[config.mk]
export PLATFORM = asap7
export DESIGN_NAME = ir_nec_tx
export DESIGN_NICKNAME = d
export VERILOG_FILES = /design/src/rtl/ir_nec_pkg.sv /design/src/rtl/ir_tick_gen.sv /design/src/rtl/ir_nec_tx.sv
export SDC_FILE = /design/constraint.sdc
export NUM_CORES = 1
export LEC_CHECK = 0
export ABC_AREA = 1
export BUFFER_PORTS_ARGS = -buffer_cell BUFx4_ASAP7_75t_R
export CORE_UTILIZATION = 50
export CORNER = TC
export DETAILED_ROUTE_END_ITERATION = 8
export PLACE_DENSITY = 0.72
export SLEW_MARGIN = 10
export SYNTH_ARGS = -nofsm -noshare
export SYNTH_HDL_FRONTEND = slang
export SYNTH_HIERARCHICAL = 1
export SYNTH_MINIMUM_KEEP_SIZE = 0
export SYNTH_SLANG_ARGS = --single-unit
[constraint.sdc]
# times in ps, capacitances in fF
create_clock -name clk -period 340 [get_ports clk]
set_input_delay 51 -clock clk [delete_from_list [all_inputs] [get_ports clk]]
set_output_delay 51 -clock clk [all_outputs]
set_load 5 [all_outputs]
[src/rtl/ir_nec_pkg.sv]
`default_nettype none
// ============================================================================
// Module      : ir_nec_pkg
// Description : Shared NEC IR timing constants, state encoding and scan codes
//               for the IR transmitter and receiver.
// Revision    : 1.0 - initial release
// ============================================================================
package ir_nec_pkg;

    // Timing in 35 us slow ticks at a 50 MHz clock
    localparam int TICK_DIV     = 1750;
    localparam int LEAD_MARK    = 257;
    localparam int LEAD_SPACE   = 128;
    localparam int BIT_MARK     = 16;
    localparam int ZERO_SPACE   = 16;
    localparam int ONE_SPACE    = 48;
    localparam int GAP_TICKS    = 1143;
    localparam int CARRIER_HALF = 658;

    // Segment counter must hold GAP_TICKS-1, the longest segment
    localparam int SEG_W        = 11;
    localparam int FRAME_BITS   = 32;

    typedef logic [2:0] state_t;
    localparam state_t c_ST_IDLE   = 3'd0;
    localparam state_t c_ST_LEAD_M = 3'd1;
    localparam state_t c_ST_LEAD_S = 3'd2;
    localparam state_t c_ST_BIT_M  = 3'd3;
    localparam state_t c_ST_BIT_S  = 3'd4;
    localparam state_t c_ST_STOP_M = 3'd5;
    localparam state_t c_ST_GAP    = 3'd6;

    localparam logic [7:0] CHANNEL_MINUS = 8'hA2;
    localparam logic [7:0] CHANNEL       = 8'h62;
    localparam logic [7:0] CHANNEL_PLUS  = 8'hE2;

    function automatic logic [31:0] nec_frame(input logic [7:0] a, input logic [7:0] c);
        return {a, ~a, c, ~c};
    endfunction

endpackage
`default_nettype wire

[src/rtl/ir_tick_gen.sv]
`default_nettype none
// ============================================================================
// Module      : ir_tick_gen
// Description : Slow-tick prescaler; one-cycle tick every TICK_DIV clocks,
//               with synchronous clear to phase-align to a segment start.
// Revision    : 1.0 - initial release
// ============================================================================
module ir_tick_gen #(
    parameter int TICK_DIV = 1750
) (
    input  logic clk,
    input  logic rst,
    input  logic clr,
    output logic tick
);

    localparam int c_CNT_W = (TICK_DIV > 1) ? $clog2(TICK_DIV) : 1;
    localparam logic [c_CNT_W-1:0] c_LAST = c_CNT_W'(TICK_DIV - 1);

    logic [c_CNT_W-1:0] r_cnt;

    always_ff @(posedge clk) begin
        if (!rst || clr) begin
            r_cnt <= '0;
        end else if (r_cnt == c_LAST) begin
            r_cnt <= '0;
        end else begin
            r_cnt <= r_cnt + 1'b1;
        end
    end

    assign tick = (r_cnt == c_LAST);

endmodule
`default_nettype wire

[src/rtl/ir_nec_tx.sv]
`default_nettype none
// ============================================================================
// Module      : ir_nec_tx
// Description : NEC IR frame transmitter: leader, 32 pulse-distance bits,
//               stop burst and gap; demodulated and carrier-modulated outputs.
// Revision    : 1.0 - initial release
// ============================================================================
module ir_nec_tx #(
    parameter int TICK_DIV     = ir_nec_pkg::TICK_DIV,
    parameter int LEAD_MARK    = ir_nec_pkg::LEAD_MARK,
    parameter int LEAD_SPACE   = ir_nec_pkg::LEAD_SPACE,
    parameter int BIT_MARK     = ir_nec_pkg::BIT_MARK,
    parameter int ZERO_SPACE   = ir_nec_pkg::ZERO_SPACE,
    parameter int ONE_SPACE    = ir_nec_pkg::ONE_SPACE,
    parameter int GAP_TICKS    = ir_nec_pkg::GAP_TICKS,
    parameter int CARRIER_HALF = ir_nec_pkg::CARRIER_HALF
) (
    input  logic       clk,
    input  logic       rst,
    input  logic       start,
    input  logic [7:0] addr,
    input  logic [7:0] cmd,
    output logic       busy,
    output logic       done,
    output logic       ir_out,
    output logic       ir_led
);

    import ir_nec_pkg::*;

    localparam int c_SEG_W = SEG_W;
    localparam logic [c_SEG_W-1:0] c_LEAD_M_LAST = c_SEG_W'(LEAD_MARK - 1);
    localparam logic [c_SEG_W-1:0] c_LEAD_S_LAST = c_SEG_W'(LEAD_SPACE - 1);
    localparam logic [c_SEG_W-1:0] c_MARK_LAST   = c_SEG_W'(BIT_MARK - 1);
    localparam logic [c_SEG_W-1:0] c_ZERO_LAST   = c_SEG_W'(ZERO_SPACE - 1);
    localparam logic [c_SEG_W-1:0] c_ONE_LAST    = c_SEG_W'(ONE_SPACE - 1);
    localparam logic [c_SEG_W-1:0] c_GAP_LAST    = c_SEG_W'(GAP_TICKS - 1);
    localparam int c_CAR_W = (CARRIER_HALF > 1) ? $clog2(CARRIER_HALF) : 1;
    localparam logic [c_CAR_W-1:0] c_CAR_LAST    = c_CAR_W'(CARRIER_HALF - 1);

    state_t               r_state;
    state_t               w_next_state;
    logic [31:0]          r_shreg;
    logic [5:0]           r_bitcnt;
    logic [c_SEG_W-1:0]   r_segcnt;
    logic [c_SEG_W-1:0]   w_seg_last;
    logic                 w_tick;
    logic                 w_seg_end;
    logic                 w_accept;
    logic                 r_busy;
    logic                 r_done;
    logic                 r_ir_out;
    logic                 w_busy_d;
    logic                 w_done_d;
    logic                 w_ir_d;
    logic [c_CAR_W-1:0]   r_car_cnt;
    logic                 r_car;

    ir_tick_gen #(
        .TICK_DIV (TICK_DIV)
    ) u_tick_gen (
        .clk  (clk),
        .rst  (rst),
        .clr  (r_state == c_ST_IDLE),
        .tick (w_tick)
    );

    // A start coinciding with the done pulse waits for the following cycle
    assign w_accept  = (r_state == c_ST_IDLE) && start && !r_done;
    assign w_seg_end = (r_state != c_ST_IDLE) && w_tick && (r_segcnt == w_seg_last);

    always_comb begin
        w_seg_last = '0;
        case (r_state)
            c_ST_LEAD_M: w_seg_last = c_LEAD_M_LAST;
            c_ST_LEAD_S: w_seg_last = c_LEAD_S_LAST;
            c_ST_BIT_M:  w_seg_last = c_MARK_LAST;
            c_ST_BIT_S:  w_seg_last = r_shreg[31] ? c_ONE_LAST : c_ZERO_LAST;
            c_ST_STOP_M: w_seg_last = c_MARK_LAST;
            c_ST_GAP:    w_seg_last = c_GAP_LAST;
            default:     w_seg_last = '0;
        endcase
    end

    always_ff @(posedge clk) begin
        if (!rst) begin
            r_state <= c_ST_IDLE;
        end else begin
            r_state <= w_next_state;
        end
    end

    always_comb begin
        w_next_state = r_state;
        case (r_state)
            c_ST_IDLE:   if (w_accept)  w_next_state = c_ST_LEAD_M;
            c_ST_LEAD_M: if (w_seg_end) w_next_state = c_ST_LEAD_S;
            c_ST_LEAD_S: if (w_seg_end) w_next_state = c_ST_BIT_M;
            c_ST_BIT_M:  if (w_seg_end) w_next_state = c_ST_BIT_S;
            c_ST_BIT_S:  if (w_seg_end) w_next_state = (r_bitcnt == 6'(FRAME_BITS - 1))
                                                       ? c_ST_STOP_M : c_ST_BIT_M;
            c_ST_STOP_M: if (w_seg_end) w_next_state = c_ST_GAP;
            c_ST_GAP:    if (w_seg_end) w_next_state = c_ST_IDLE;
            default:                    w_next_state = c_ST_IDLE;
        endcase
    end

    // busy drops together with the done pulse as the FSM re-enters IDLE
    always_comb begin
        w_done_d = (r_state == c_ST_GAP) && w_seg_end;
        w_busy_d = (r_state != c_ST_IDLE) && !w_done_d;
        w_ir_d   = (r_state == c_ST_LEAD_M) || (r_state == c_ST_BIT_M) ||
                   (r_state == c_ST_STOP_M);
    end

    always_ff @(posedge clk) begin
        if (!rst) begin
            r_busy   <= 1'b0;
            r_done   <= 1'b0;
            r_ir_out <= 1'b0;
        end else begin
            r_busy   <= w_busy_d;
            r_done   <= w_done_d;
            r_ir_out <= w_ir_d;
        end
    end

    always_ff @(posedge clk) begin
        if (!rst) begin
            r_shreg  <= '0;
            r_bitcnt <= '0;
            r_segcnt <= '0;
        end else if (w_accept) begin
            r_shreg  <= nec_frame(addr, cmd);
            r_bitcnt <= '0;
            r_segcnt <= '0;
        end else if (r_state != c_ST_IDLE) begin
            if (w_seg_end) begin
                r_segcnt <= '0;
                if (r_state == c_ST_BIT_S) begin
                    r_shreg  <= {r_shreg[30:0], 1'b0};
                    r_bitcnt <= r_bitcnt + 1'b1;
                end
            end else if (w_tick) begin
                r_segcnt <= r_segcnt + 1'b1;
            end
        end
    end

    // Carrier phase is held at "high, count 0" outside marks
    always_ff @(posedge clk) begin
        if (!rst || !r_ir_out) begin
            r_car_cnt <= '0;
            r_car     <= 1'b1;
        end else if (r_car_cnt == c_CAR_LAST) begin
            r_car_cnt <= '0;
            r_car     <= ~r_car;
        end else begin
            r_car_cnt <= r_car_cnt + 1'b1;
        end
    end

    assign busy   = r_busy;
    assign done   = r_done;
    assign ir_out = r_ir_out;
    assign ir_led = r_ir_out & r_car;

endmodule
`default_nettype wire
# Yosys cells after proc, flatten, opt, wreduce, memory -nomap -nowiden
# Index checks and enable logic that the tools add are counted.
[totals] register_bits=77 out_inout_bits=4 in_bits=19 wordCells=81
[op_classes] eq_ne=17 n_bitwise=5 muxes=17 reduce_logical=28 add_sub_neg=4
[op_table] operator="$mux 32" count=4
[op_table] operator="$pmux 11 s5" count=1
[op_table] operator="$mux 3" count=8
[op_table] operator="$add 11x1->11 const B" count=2
[op_table] operator="$mux 11" count=2
[op_table] operator="$pmux 3 s7" count=1
[op_table] operator="$not 8->8" count=2
[op_table] operator="$ne 2x2->1 const B" count=7
[op_table] operator="$eq 11x11->1" count=1
[op_table] operator="$eq 11x11->1 const B" count=1
[op_table] operator="$add 10x1->10 const B" count=1
[op_table] operator="$eq 10x10->1 const B" count=1
[op_table] operator="$eq 3x3->1 const B" count=3
[op_table] operator="$reduce_bool 2->1" count=4
[op_table] operator="$reduce_or 2->1" count=4
[op_table] operator="$reduce_and 7->1" count=1
[op_table] operator="$add 6x1->6 const B" count=1
[op_table] operator="$eq 3x2->1 const B" count=2
[op_table] operator="$eq 6x5->1 const B" count=1
[op_table] operator="$logic_and 1x1->1" count=6
[op_table] operator="$mux 6" count=1
[op_table] operator="$reduce_and 3->1" count=2
[op_table] operator="$logic_not 1->1" count=4
[op_table] operator="$logic_or 1x1->1" count=4
[op_table] operator="6 further kinds" count=7

# Longest topological paths before layout
# Gate-level depths: netlist of run 1.
[depth] ltp_word=8 mapped_depth=15 mapped_depth_nobuf=14

# Modules after synthesis
# The synthesis of run 1 kept the hierarchy.
[modules_own_cells] module="ir_nec_tx" seq_area_each_um2=19.246 n_inst=1 cells_each=517 area_per_inst_um2=61.994
[modules_own_cells] module="ir_tick_gen" seq_area_each_um2=3.208 n_inst=1 cells_each=73 area_per_inst_um2=9.550

# Least setup slack after synthesis of run 1
# No wires, ideal clock.
[synth_timing] kind="reg-to-reg" startpoint="register u_tick_gen.r_cnt[0]" endpoint="register r_shreg[6]" path_buffers=1 setup_time_ps=20.5 slack_ps=-32.7 path_stages_with_launch=16 period_less_slack_ps=372.7 required_ps=319.5 t_arrival_ps=352.2 path_cell_list="DFFHQNx1 > INVx4 > NAND2x2 > NOR2x1 > NAND2x1 > NOR2x1 > INVx1 > AOI21x1 > NAND2x1 > NOR2x1 > NAND2x1 > NOR3x1 > AOI21x1 > BUFx12f > NOR2x2 > NOR2x2"
[synth_between] elab_chain_len=5
[synth_lines] item="start, declared" line="ir_tick_gen.sv:20" text="logic [c_CNT_W-1:0] r_cnt;"
[synth_lines] item="start signal, assigned" line="ir_tick_gen.sv:28" text="r_cnt <= r_cnt + 1'b1;"
[synth_lines] item="$eq 11x11->1" line="ir_tick_gen.sv:32" text="assign tick = (r_cnt == c_LAST);"
[synth_lines] item="via w_tick" line="ir_nec_tx.sv:47" text="logic w_tick;"
[synth_lines] item="$logic_and 1x1->1 (2 in a row)" line="ir_nec_tx.sv:70" text="assign w_seg_end = (r_state != c_ST_IDLE) && w_tick && (r_segcnt == w_seg_last);"
[synth_lines] item="$reduce_bool 2->1 (no source line)"
[synth_lines] item="$reduce_and 3->1 (no source line)"
[synth_lines] item="end signal, assigned" line="ir_nec_tx.sv:134" text="r_shreg <= nec_frame(addr, cmd);"
[synth_lines] item="end signal, assigned" line="ir_nec_tx.sv:141" text="r_shreg <= {r_shreg[30:0], 1'b0};"
[synth_lines] item="end, declared" line="ir_nec_tx.sv:43" text="logic [31:0] r_shreg;"
# The timed path passes the listed nets, and every way through them passes these cells.
# A chain may end at the register's enable or synchronous reset.

# Final worst setup path of run 1
[layout_timing] startpoint="register u_tick_gen.r_cnt[0]" endpoint="register r_shreg[5]"
# Same word-level chain as after synthesis.

==> flow_summary.toml, run 1 <==
[worst_setup_path]
cp_cell_sequence = "INVx4 -> NAND2x2 -> NOR2x2 -> NAND2x2 -> NOR2x1 -> INVx1 -> AOI21x1 -> NAND2x1 -> NOR2x1 -> NAND2x1 -> NOR3x1 -> AOI21x1 -> BUFx6f -> NOR2x2 -> NOR2x2"
end_kind = "flip-flop"
r2r.worst_path.cells = 15
crit_top_cell = "NOR2x2"
worstPathRequired_ps = 391
worst_ep_arrival_time_ps = 390
slowest_stage = "DFFHQNx1"
cp-endpoint = "r_shreg[5]"
r2r_start = "u_tick_gen/r_cnt[0]"
r2r_slack_ps = 1
worstSetupStartpoint = "u_tick_gen/r_cnt[0]"
crit_type = "flip-flop to flip-flop"
r2r-end = "r_shreg[5]"
slowest_delay_ps = 66
worstPathMaxFanout = 8
critPathLaunchType = "flip-flop"

[yosys]
yosys.area.top_type_share = 0.314
syn_avg_cell_area_sq_um = 0.121
ys_dominant_reg_cell = "DFFHQNx1"
synth_cell_types = 33
synth_seq_cells = 77
async_flop_share = 0
syn_inst = 590
syn-num-nets = 609
syn_area_sq_um = 71.5
ys_warn_count = 33
seq_area_frac_synth = 0.314
synth_area_leaders = "DFFHQNx1, NOR2x1, OAI21x1"
synth_top_area_cell = "DFFHQNx1"

[layout]
fill_cells = 743
antenna-diode-count = 0
layout_commonest_cell = "NOR2x1"
final_net_count = 667
drive_above_1_share = 0.270
area_growth_pct = 13.9
utilization = 0.575
final_cells = 740
layout_common_cells = "NOR2x1, INVx1, DFFHQNx1, OAI21x1, NAND2x1"

[job]
maxCapViolCount = 0

[pwr]
power_leakage_nw = 73.3
power_density_nw_per_um2 = 14900
peakVddDrop_uv = 4490

[timing]
finalCritPeriodShare = 0.996
maxSlewViolCount = 0
setup_viol = 0
tightest_slew_ps = 159
maxSlewHeadroom = 0.503
finalHoldViolations = 0
clock_skew_ps = 3.84
max_freq_mhz = 2950
rsz0062_at_grt = "true"
hold_ws_ps = 21.0
finalCriticalPeriod_ps = 339

[global_routing]
track_usage = 0.0745
overflow = 0
grt_pass1_wl_microns = 1900
grt_max_degree = 39
grt_pass1_vias = 4421

[place]
numPortBuffers = 22
placedCellCount = 720
dp_hpwl_microns = 853
place_congestion = 0.547

[outcome]
run_status = "completed"

[route]
drt_pass1_iterations = 3
drc = 0
m3WireLength_microns = 555
drtIter0Drc = 75
vias = 4483
ant_nets = 0
wire_per_inst_microns = 1.50
wl_m2_microns = 476
vias_per_cell = 6.06
drt-total-wl_microns = 1110
m4WireLength_microns = 50

[clock_tree]
htree_levels = 3
cts_sinks = 77
clkTransAtPathRegs_ps = 23
numCtsBuffers = 9
cts_root_buf = "BUFx4"
postCtsHoldBufs = 0
clk_latency_ps = 64
cts_tree = "done"
clock_path_buffers = 2

[hold_path]
hold_path_class = "input port to flip-flop"

[die]
io_pins = 23
rows = 44
dieArea_sq_um = 195
initial_core_util = 0.505
die_h_microns = 14.0
core_area_sq_um = 142
die_x_microns = 14.0
[area by class of cell]
cell class              instances  area, sq um  share of cell area
repair buffers                 67         6.77              0.0830
multi-input cells             395         42.8               0.526
flip-flops and latches         77         22.5               0.276
clock buffers                  15         2.39              0.0293
well taps                      88         2.57              0.0315
inverters                      98         4.46              0.0548
[metrics by stage]
step	instance area, sq um	total power, W	setup slack (ps)	setup TNS, ps
finish	81.5	0.00121	1.24	0
global placement	78.1	0.000971	3.62	0
floorplan	71.7	0.000909	-31.1	-650
CTS	80.5	0.00120	1.46	0
global route	81.5	0.00126	-14.0	-247
detailed placement	78.1	0.000976	-1.09	-4.32
[where the power goes]
| part | total (W) | switching, W | internal, W |
|---|---|---|---|
| Clock | 0.000232 | 0.0000931 | 0.000139 |
| Sequential | 0.000381 | 0.0000248 | 0.000356 |
| Combinational | 0.000600 | 0.000360 | 0.000240 |
[synth_stat cells (2+ instances only)]
master,count
AND4x1,3
AO21x1,36
NOR2x2,28
AND3x1,16
NAND2x2,7
BUFx12f,2
INVx2,3
DFFHQNx1,77
OR3x1,5
OR2x2,3
NAND3x1,18
NAND2x1,49
BUFx3,5
NOR2x1,96
AND2x2,25
OA211x2,3
AOI21x1,20
BUFx6f,3
XOR2x2,13
INVx1,93
BUFx2,8
NOR3x1,9
XNOR2x2,3
OAI21x1,56
[cell families after synthesis]
logic type             after synthesis  share of synthesized area
AO/OA/AOI/OAI                      118                      0.178
XOR/XNOR                            16                     0.0359
buffers and inverters              118                     0.0931
flip-flops                          77                      0.314
AND/OR/NAND/NOR                    261                      0.379
[routing by layer]
metal | vias up | part of all wire | global-route usage
M1 | 1950 | - | -
M2 | 2406 | 0.43 | 0.168
M4 | 29 | 0.045 | 0.0174
M5 | 0 | 0.026 | 0.0264
M3 | 98 | 0.50 | 0.150
M6 | 0 | 0 | 0
M7 | - | 0 | 0
[critical path: cells and delay by family, from the launching register on]
family	cells	cell delay (ps)
flip-flops	1	66
buffers and inverters	3	63
AND/OR/NAND/NOR	10	151
AO/OA/AOI/OAI	2	41
[how the worst min path moves through the flow]
| stage | from | end | slack (ps) | depth (start not counted) |
|---|---|---|---|---|
| after floorplan | r_segcnt[9] | r_segcnt[9] | 54 | 1 |
| after global routing | cmd[0] | r_shreg[0] | 17 | 3 |
| after CTS | cmd[0] | r_shreg[0] | 19 | 3 |
| after global placement | r_segcnt[9] | r_segcnt[9] | 55 | 1 |
| final | cmd[0] | r_shreg[0] | 21 | 3 |
| after detailed placement | r_segcnt[9] | r_segcnt[9] | 56 | 1 |
[sequential cells by signal (all words and copies together) (netlist names)]
name	flops
busy	1
done	1
ir_out	1
r_bitcnt	6
r_car	1
r_car_cnt	10
r_segcnt	11
r_shreg	32
r_state	3
u_tick_gen/r_cnt	11
[repair_timing]
action | CTS | global route
endpoints found under the setup margin | 0 | 45
setup buffers | 0 | 4
resized for setup | 0 | 11
Note: power is estimated with default switching activity, not from simulation.
==> run 2, diff against run 1 <==
- ABC_AREA: 1 -> not set
==> run 2 against run 1 <==
Net effect: largest power group is now sequential cells; critical path depth decreased by 4; hold slack got worse by 5.5 ps; wire length decreased by 9.0%; synthesized cell count decreased by 23%; sequential share of layout area increased by 5.3 points; power decreased by 54%; critical path type unchanged; global-route usage increased by 0.39 points; clock power decreased by 16%; sequential cell count unchanged; the flow now finishes with violations (setup timing); critical endpoint is now r_bitcnt[2].
==> flow_summary.toml, run 2 <==
[outcome]
run_status = "complete, but fails checks"
violations = "setup timing"

[timing]
final.setup.worst_slack_ps = -46.7
maxSlewViolCount = 0
rsz0062_at_grt = "true"
finalCritPeriodShare = 1.14
setup_viol = 47
clock_skew_ps = 3.75
finalHoldViolations = 0
tightest_slew_ps = 84.6
max_freq_mhz = 2590
finalCriticalPeriod_ps = 387
maxSlewHeadroom = 0.736

[place]
placedCellCount = 575
numPortBuffers = 22
place_congestion = 0.538
postPlaceCellArea_sq_um = 64.6
dp_hpwl_microns = 684
dpl_worst_slack_ps = -45.7

[clock_tree]
numCtsBuffers = 9
postCtsHoldBufs = 0
htree_levels = 3
clock_path_buffers = 2
clk_latency_ps = 64
cts_tree = "done"
clkTransAtPathRegs_ps = 25
cts_root_buf = "BUFx4"
cts_sinks = 77

[worst_setup_path]
worstPathMaxFanout = 7
critPathTopFamily = "simple AND/OR/NAND/NOR gates"
r2r_start = "u_tick_gen/r_cnt[3]"
cp_cell_sequence = "INVx1 -> OR4x1 -> OR5x1 -> INVx2 -> AND4x1 -> AND4x2 -> AND5x2 -> BUFx3 -> BUFx6f -> AND4x1 -> OR2x2"
worst_ep_arrival_time_ps = 440
r2r-end = "r_bitcnt[2]"
slowest_stage = "DFFHQNx1"
critPathLaunchType = "flip-flop"
end_kind = "flip-flop"
crit_buf_inv = 4
r2r_slack_ps = -47
slowest_delay_ps = 57
crit_type = "flip-flop to flip-flop"
r2r.worst_path.cells = 11
worstPathRequired_ps = 393
crit_top_cell = "AND4x1"

[yosys]
yosys.area.top_type_share = 0.391
yosys.area_share.simple = 0.312
synth.top_cells.by_count = "DFFHQNx1, AO21x1, INVx1"
synth_top_area_cell = "DFFHQNx1"
syn-num-nets = 475
yosysMostFrequentCell = "DFFHQNx1"
ys_warn_count = 33
synth-compound-area-share = 0.193
synthAdderAreaFrac = 0.00228
seq_area_frac_synth = 0.391
syn_avg_cell_area_sq_um = 0.126
async_flop_share = 0
synth_comb_area_leader = "simple AND/OR/NAND/NOR gates"
ys_dominant_reg_cell = "DFFHQNx1"
synth-xor-area-share = 0.0279
syn_area_sq_um = 57.5
syn_inst = 456
synth_cell_types = 33
synth_area_leaders = "DFFHQNx1, AO21x1, OR3x1"
synth_seq_cells = 77

[pwr]
power_density_nw_per_um2 = 8210
power_leakage_nw = 69.2
peakVddDrop_uv = 3340
p_total_w = 0.000560

[layout]
top_register = "r_shreg"
reg.largest.list = "r_shreg: 32 flops, r_segcnt: 11 flops, u_tick_gen/r_cnt: 11 flops"
layout_commonest_cell = "DFFHQNx1"
fill_cells = 600
layout_common_cells = "DFFHQNx1, AO21x1, BUFx3, INVx1, OR3x1"
final_cells = 604
final_net_count = 540
seq_area_sq_um = 22.5
area_growth_pct = 18.7
antenna-diode-count = 0
largest_reg_flops = 32
drive_above_1_share = 0.361
stdcell_area_sq_um = 68.3
multi_input_area_sq_um = 31.1

[job]
maxCapViolCount = 0

[global_routing]
overflow = 0
track_usage = 0.0784
grt_pass1_vias = 3895
grt_max_degree = 50
grt_pass1_wl_microns = 1700

[route]
drtIter0Drc = 92
wire_per_inst_microns = 1.68
drt_pass1_iterations = 4
ant_nets = 0
drc = 0
vias_per_cell = 6.83
vias = 4128
drt-total-wl_microns = 1010

[hold_path]
hold_path_class = "input port to flip-flop"
hp-start = "cmd[0]"
min_to = "r_shreg[0]"
holdPathStages = 3

[die]
rows = 39
initial_core_util = 0.511
core_area_sq_um = 113
die_x_microns = 12.7
io_pins = 23
dieArea_sq_um = 162
die_h_microns = 12.7
==> run 2: changes by cell type in the layout (fill, tap and decap cells not counted), moves of 15 or more <==
| cell | before | now |
|---|---|---|
| OR4x1 | 1 | 24 |
| NAND3x1 | 18 | 1 |
| OAI21x1 | 56 | 23 |
| OA211x2 | 3 | 18 |
| NOR2x1 | 94 | 8 |
| NAND2x1 | 47 | 26 |
| INVx1 | 92 | 38 |
| OR3x1 | 5 | 35 |
| AOI21x1 | 20 | 1 |
| NOR2x2 | 30 | 1 |
==> run 2: worst max-delay path by stage <==
stage / start / to / slack (ps) / cells past startpoint
after detailed placement: u_tick_gen/r_cnt[3] / r_segcnt[9] / -46 / 12
after CTS: u_tick_gen/r_cnt[5] / r_segcnt[9] / -47 / 12
after global routing: u_tick_gen/r_cnt[3] / r_bitcnt[2] / -56 / 11
after floorplan: u_tick_gen/r_cnt[5] / r_segcnt[9] / -61 / 11
final: u_tick_gen/r_cnt[3] / r_bitcnt[2] / -47 / 11
after global placement: u_tick_gen/r_cnt[3] / r_segcnt[9] / -44 / 12
==> run 2: tightest hold or removal path, stage by stage <==
cell	delay (ps)
BUFx4	20
OR3x1	16
NAND2x1	9
==> run 2: kinds of logic (layout without fill, tap and decap cells) <==
family,count (synthesis),after routing
XOR/XNOR,10,10
buffers and inverters,71,140
AO/OA/AOI/OAI,105,105
flip-flops,77,77
AND/OR/NAND/NOR,192,193
adder cells (fa/ha/maj),1,1
==> run 2: final cells by class <==
cell class	instances	area share
multi-input cells	309	0.455
flip-flops and latches	77	0.329
repair buffers	83	0.126
well taps	78	0.0333
inverters	41	0.0273
clock buffers	12	0.0239
clock inverters	4	0.00470
==> run 2: metal layers <==
layer,part of all wire,wire [microns],up-vias,GRT usage
M1,-,-,1723,-
M3,0.51,513,156,0.160
M2,0.41,417,2214,0.177
M6,0,0,0,0
M5,0.024,24,0,0.0267
M4,0.055,56,35,0.0186
M7,0,0,-,0
==> run 2: power breakdown <==
| group | switching (W) | leakage [nW] | internal [W] |
|---|---|---|---|
| logic | 0.0000390 | 49.6 | 0.0000422 |
| clock network | 0.0000976 | 2.52 | 0.0000973 |
| registers | 0.00000447 | 17.0 | 0.000280 |
| total | 0.000141 | 69.2 | 0.000419 |
==> run 2: per-stage QoR <==
step	hold WS [ps]	setup TNS [ps]	util
5_1_grt	13.5	-1940	0.606
2_1_floorplan	61.4	-2081	-
3_5_place_dp	63.2	-1604	0.574
6_report	15.5	-1460	0.606
3_3_place_gp	62.3	-1501	0.574
4_1_cts	13.8	-1585	0.600
==> run 2: timing repair <==
| item | in CTS | in global routing |
|---|---|---|
| pin swaps | 20 | 14 |
| resized for setup | 11 | 7 |
| setup buffers | 4 | 5 |
| endpoints found under the setup margin | 43 | 53 |
| cloned | 4 | 2 |
==> run 3, diff against run 2 <==
- ABC_AREA: not set -> 0
- PLACE_DENSITY: 0.72 -> 0.77
==> run 3 against run 2 <==
Net effect: the run still ends with setup timing unresolved; non-clock buffer count shrank 5; sequential power is essentially flat; fmax grew 1.2%; core utilization grew 0.10 points; cell count shrank 0.83%; largest cell class unchanged; largest power group unchanged.
==> flow_summary.toml, run 3 (synthesis gave the netlist of run 2 again) <==
[outcome]
run_status = "complete, but fails checks"
violations = "setup timing"

[timing]
finalCritPeriodShare = 1.12
maxSlewViolCount = 0
hold_ws_ps = 15.8
final.setup.worst_slack_ps = -42.2
maxSlewHeadroom = 0.749
finalCriticalPeriod_ps = 382
finalHoldViolations = 0
setup_viol = 51
clock_skew_ps = 3.89
rsz0062_at_grt = "true"
tightest_slew_ps = 80.4
tns_ps = -1525
max_freq_mhz = 2620

[global_routing]
grt_pass1_wl_microns = 1740
overflow = 0
track_usage = 0.0798
grt_pass1_vias = 3966
grt_max_degree = 36

[die]
die_h_microns = 12.7
initial_core_util = 0.511
dieArea_sq_um = 162
rows = 39
core_area_sq_um = 113
io_pins = 23
die_x_microns = 12.7

[pwr]
peakVddDrop_uv = 4790
power_leakage_nw = 69.9
power_density_nw_per_um2 = 8310
p_total_w = 0.000568

[clock_tree]
postCtsHoldBufs = 0
clkTransAtPathRegs_ps = 24
htree_levels = 3
cts_sinks = 77
cts_tree = "done"
clk_latency_ps = 63
clock_path_buffers = 2
numCtsBuffers = 9
cts_root_buf = "BUFx4"

[worst_setup_path]
worst_ep_arrival_time_ps = 441
worstPathRequired_ps = 399
worstSetupStartpoint = "u_tick_gen/r_cnt[3]"
end_kind = "flip-flop"
r2r.worst_path.cells = 11
crit_type = "flip-flop to flip-flop"
r2r-end = "r_shreg[30]"
critPathLaunchType = "flip-flop"
cp-endpoint = "r_shreg[30]"
r2r_slack_ps = -42
r2r_start = "u_tick_gen/r_cnt[3]"
worstPathMaxFanout = 8

[route]
drt_pass1_iterations = 4
ant_nets = 0
vias = 4095
wire_per_inst_microns = 1.69
drt-total-wl_microns = 1020
vias_per_cell = 6.84
drc = 0
drtIter0Drc = 87

[hold_path]
hold_path_class = "input port to flip-flop"

[layout]
fill_cells = 568
largest_reg_flops = 32
area_growth_pct = 18.9
reg.largest.list = "r_shreg: 32 flops, r_segcnt: 11 flops, u_tick_gen/r_cnt: 11 flops"
antenna-diode-count = 0
final_net_count = 535
layout_commonest_cell = "DFFHQNx1"
layout_common_cells = "DFFHQNx1, AO21x1, INVx1, BUFx3, OR3x1"
top_register = "r_shreg"
drive_above_1_share = 0.355

[place]
place_congestion = 0.540
numPortBuffers = 22
dp_hpwl_microns = 686

[job]
maxCapViolCount = 0
## run 3: how the worst min path moves through the flow
stage	startpoint	endpoint	slack, ps	depth (start not counted)
floorplan	cmd[0]	r_shreg[0]	61	2
global placement	r_shreg[1]	r_shreg[1]	62	2
detailed placement	r_shreg[22]	r_shreg[22]	63	2
CTS	cmd[0]	r_shreg[0]	13	3
global route	cmd[0]	r_shreg[0]	12	3
finish	cmd[0]	r_shreg[0]	16	3
## run 3: metal layers
metal / part of all wire / wire [microns] / track usage / vias to the layer above
M7: 0 / 0 / 0 / -
M6: 0 / 0 / 0 / 0
M5: 0.031 / 31 / 0.0308 / 0
M4: 0.060 / 61 / 0.0171 / 32
M3: 0.52 / 525 / 0.166 / 164
M2: 0.39 / 396 / 0.175 / 2188
M1: - / - / - / 1711
## run 3: layout make-up
class | count | area (sq um) | share of cell area
Clock inverter | 1 | 0.0729 | 0.00107
Timing Repair Buffer | 78 | 8.43 | 0.123
Clock buffer | 15 | 2.03 | 0.0296
Multi-Input combinational cell | 309 | 31.3 | 0.457
Tap cell | 78 | 2.27 | 0.0333
Inverter | 41 | 1.87 | 0.0273
Sequential cell | 77 | 22.5 | 0.328
## run 3: critical path, cell delays in order (launching register included)
cell and delay [ps]:
DFFHQNx1 57, INVx1 13, OR4x1 33, OR5x1 50
INVx2 14, AND4x1 31, AND4x2 36, AND5x2 41
BUFx6f 23, NOR2x2 18, BUFx6f 27, OA211x2 32
## run 3: report_power, final
| group | internal, W | switching [W] |
|---|---|---|
| registers | 0.000280 | 0.00000446 |
| logic | 0.0000406 | 0.0000391 |
| clock network | 0.000113 | 0.0000907 |
## run 3: through the flow
stage	std cells	setup WS, ps	cell area, sq um	util
2_1_floorplan	456	-61.2	58.0	-
3_3_place_gp	569	-37.4	64.0	0.569
3_5_place_dp	569	-42.6	64.0	0.569
4_1_cts	598	-40.5	68.2	0.606
5_1_grt	599	-51.4	68.4	0.607
6_report	599	-42.2	68.4	0.607
## run 3: timing repair
action	CTS	global route
hold endpoints to repair	0	0
setup buffers	9	3
endpoints found under the setup margin	51	53
cloned	4	0
resized for setup	17	5
pin swaps	20	16
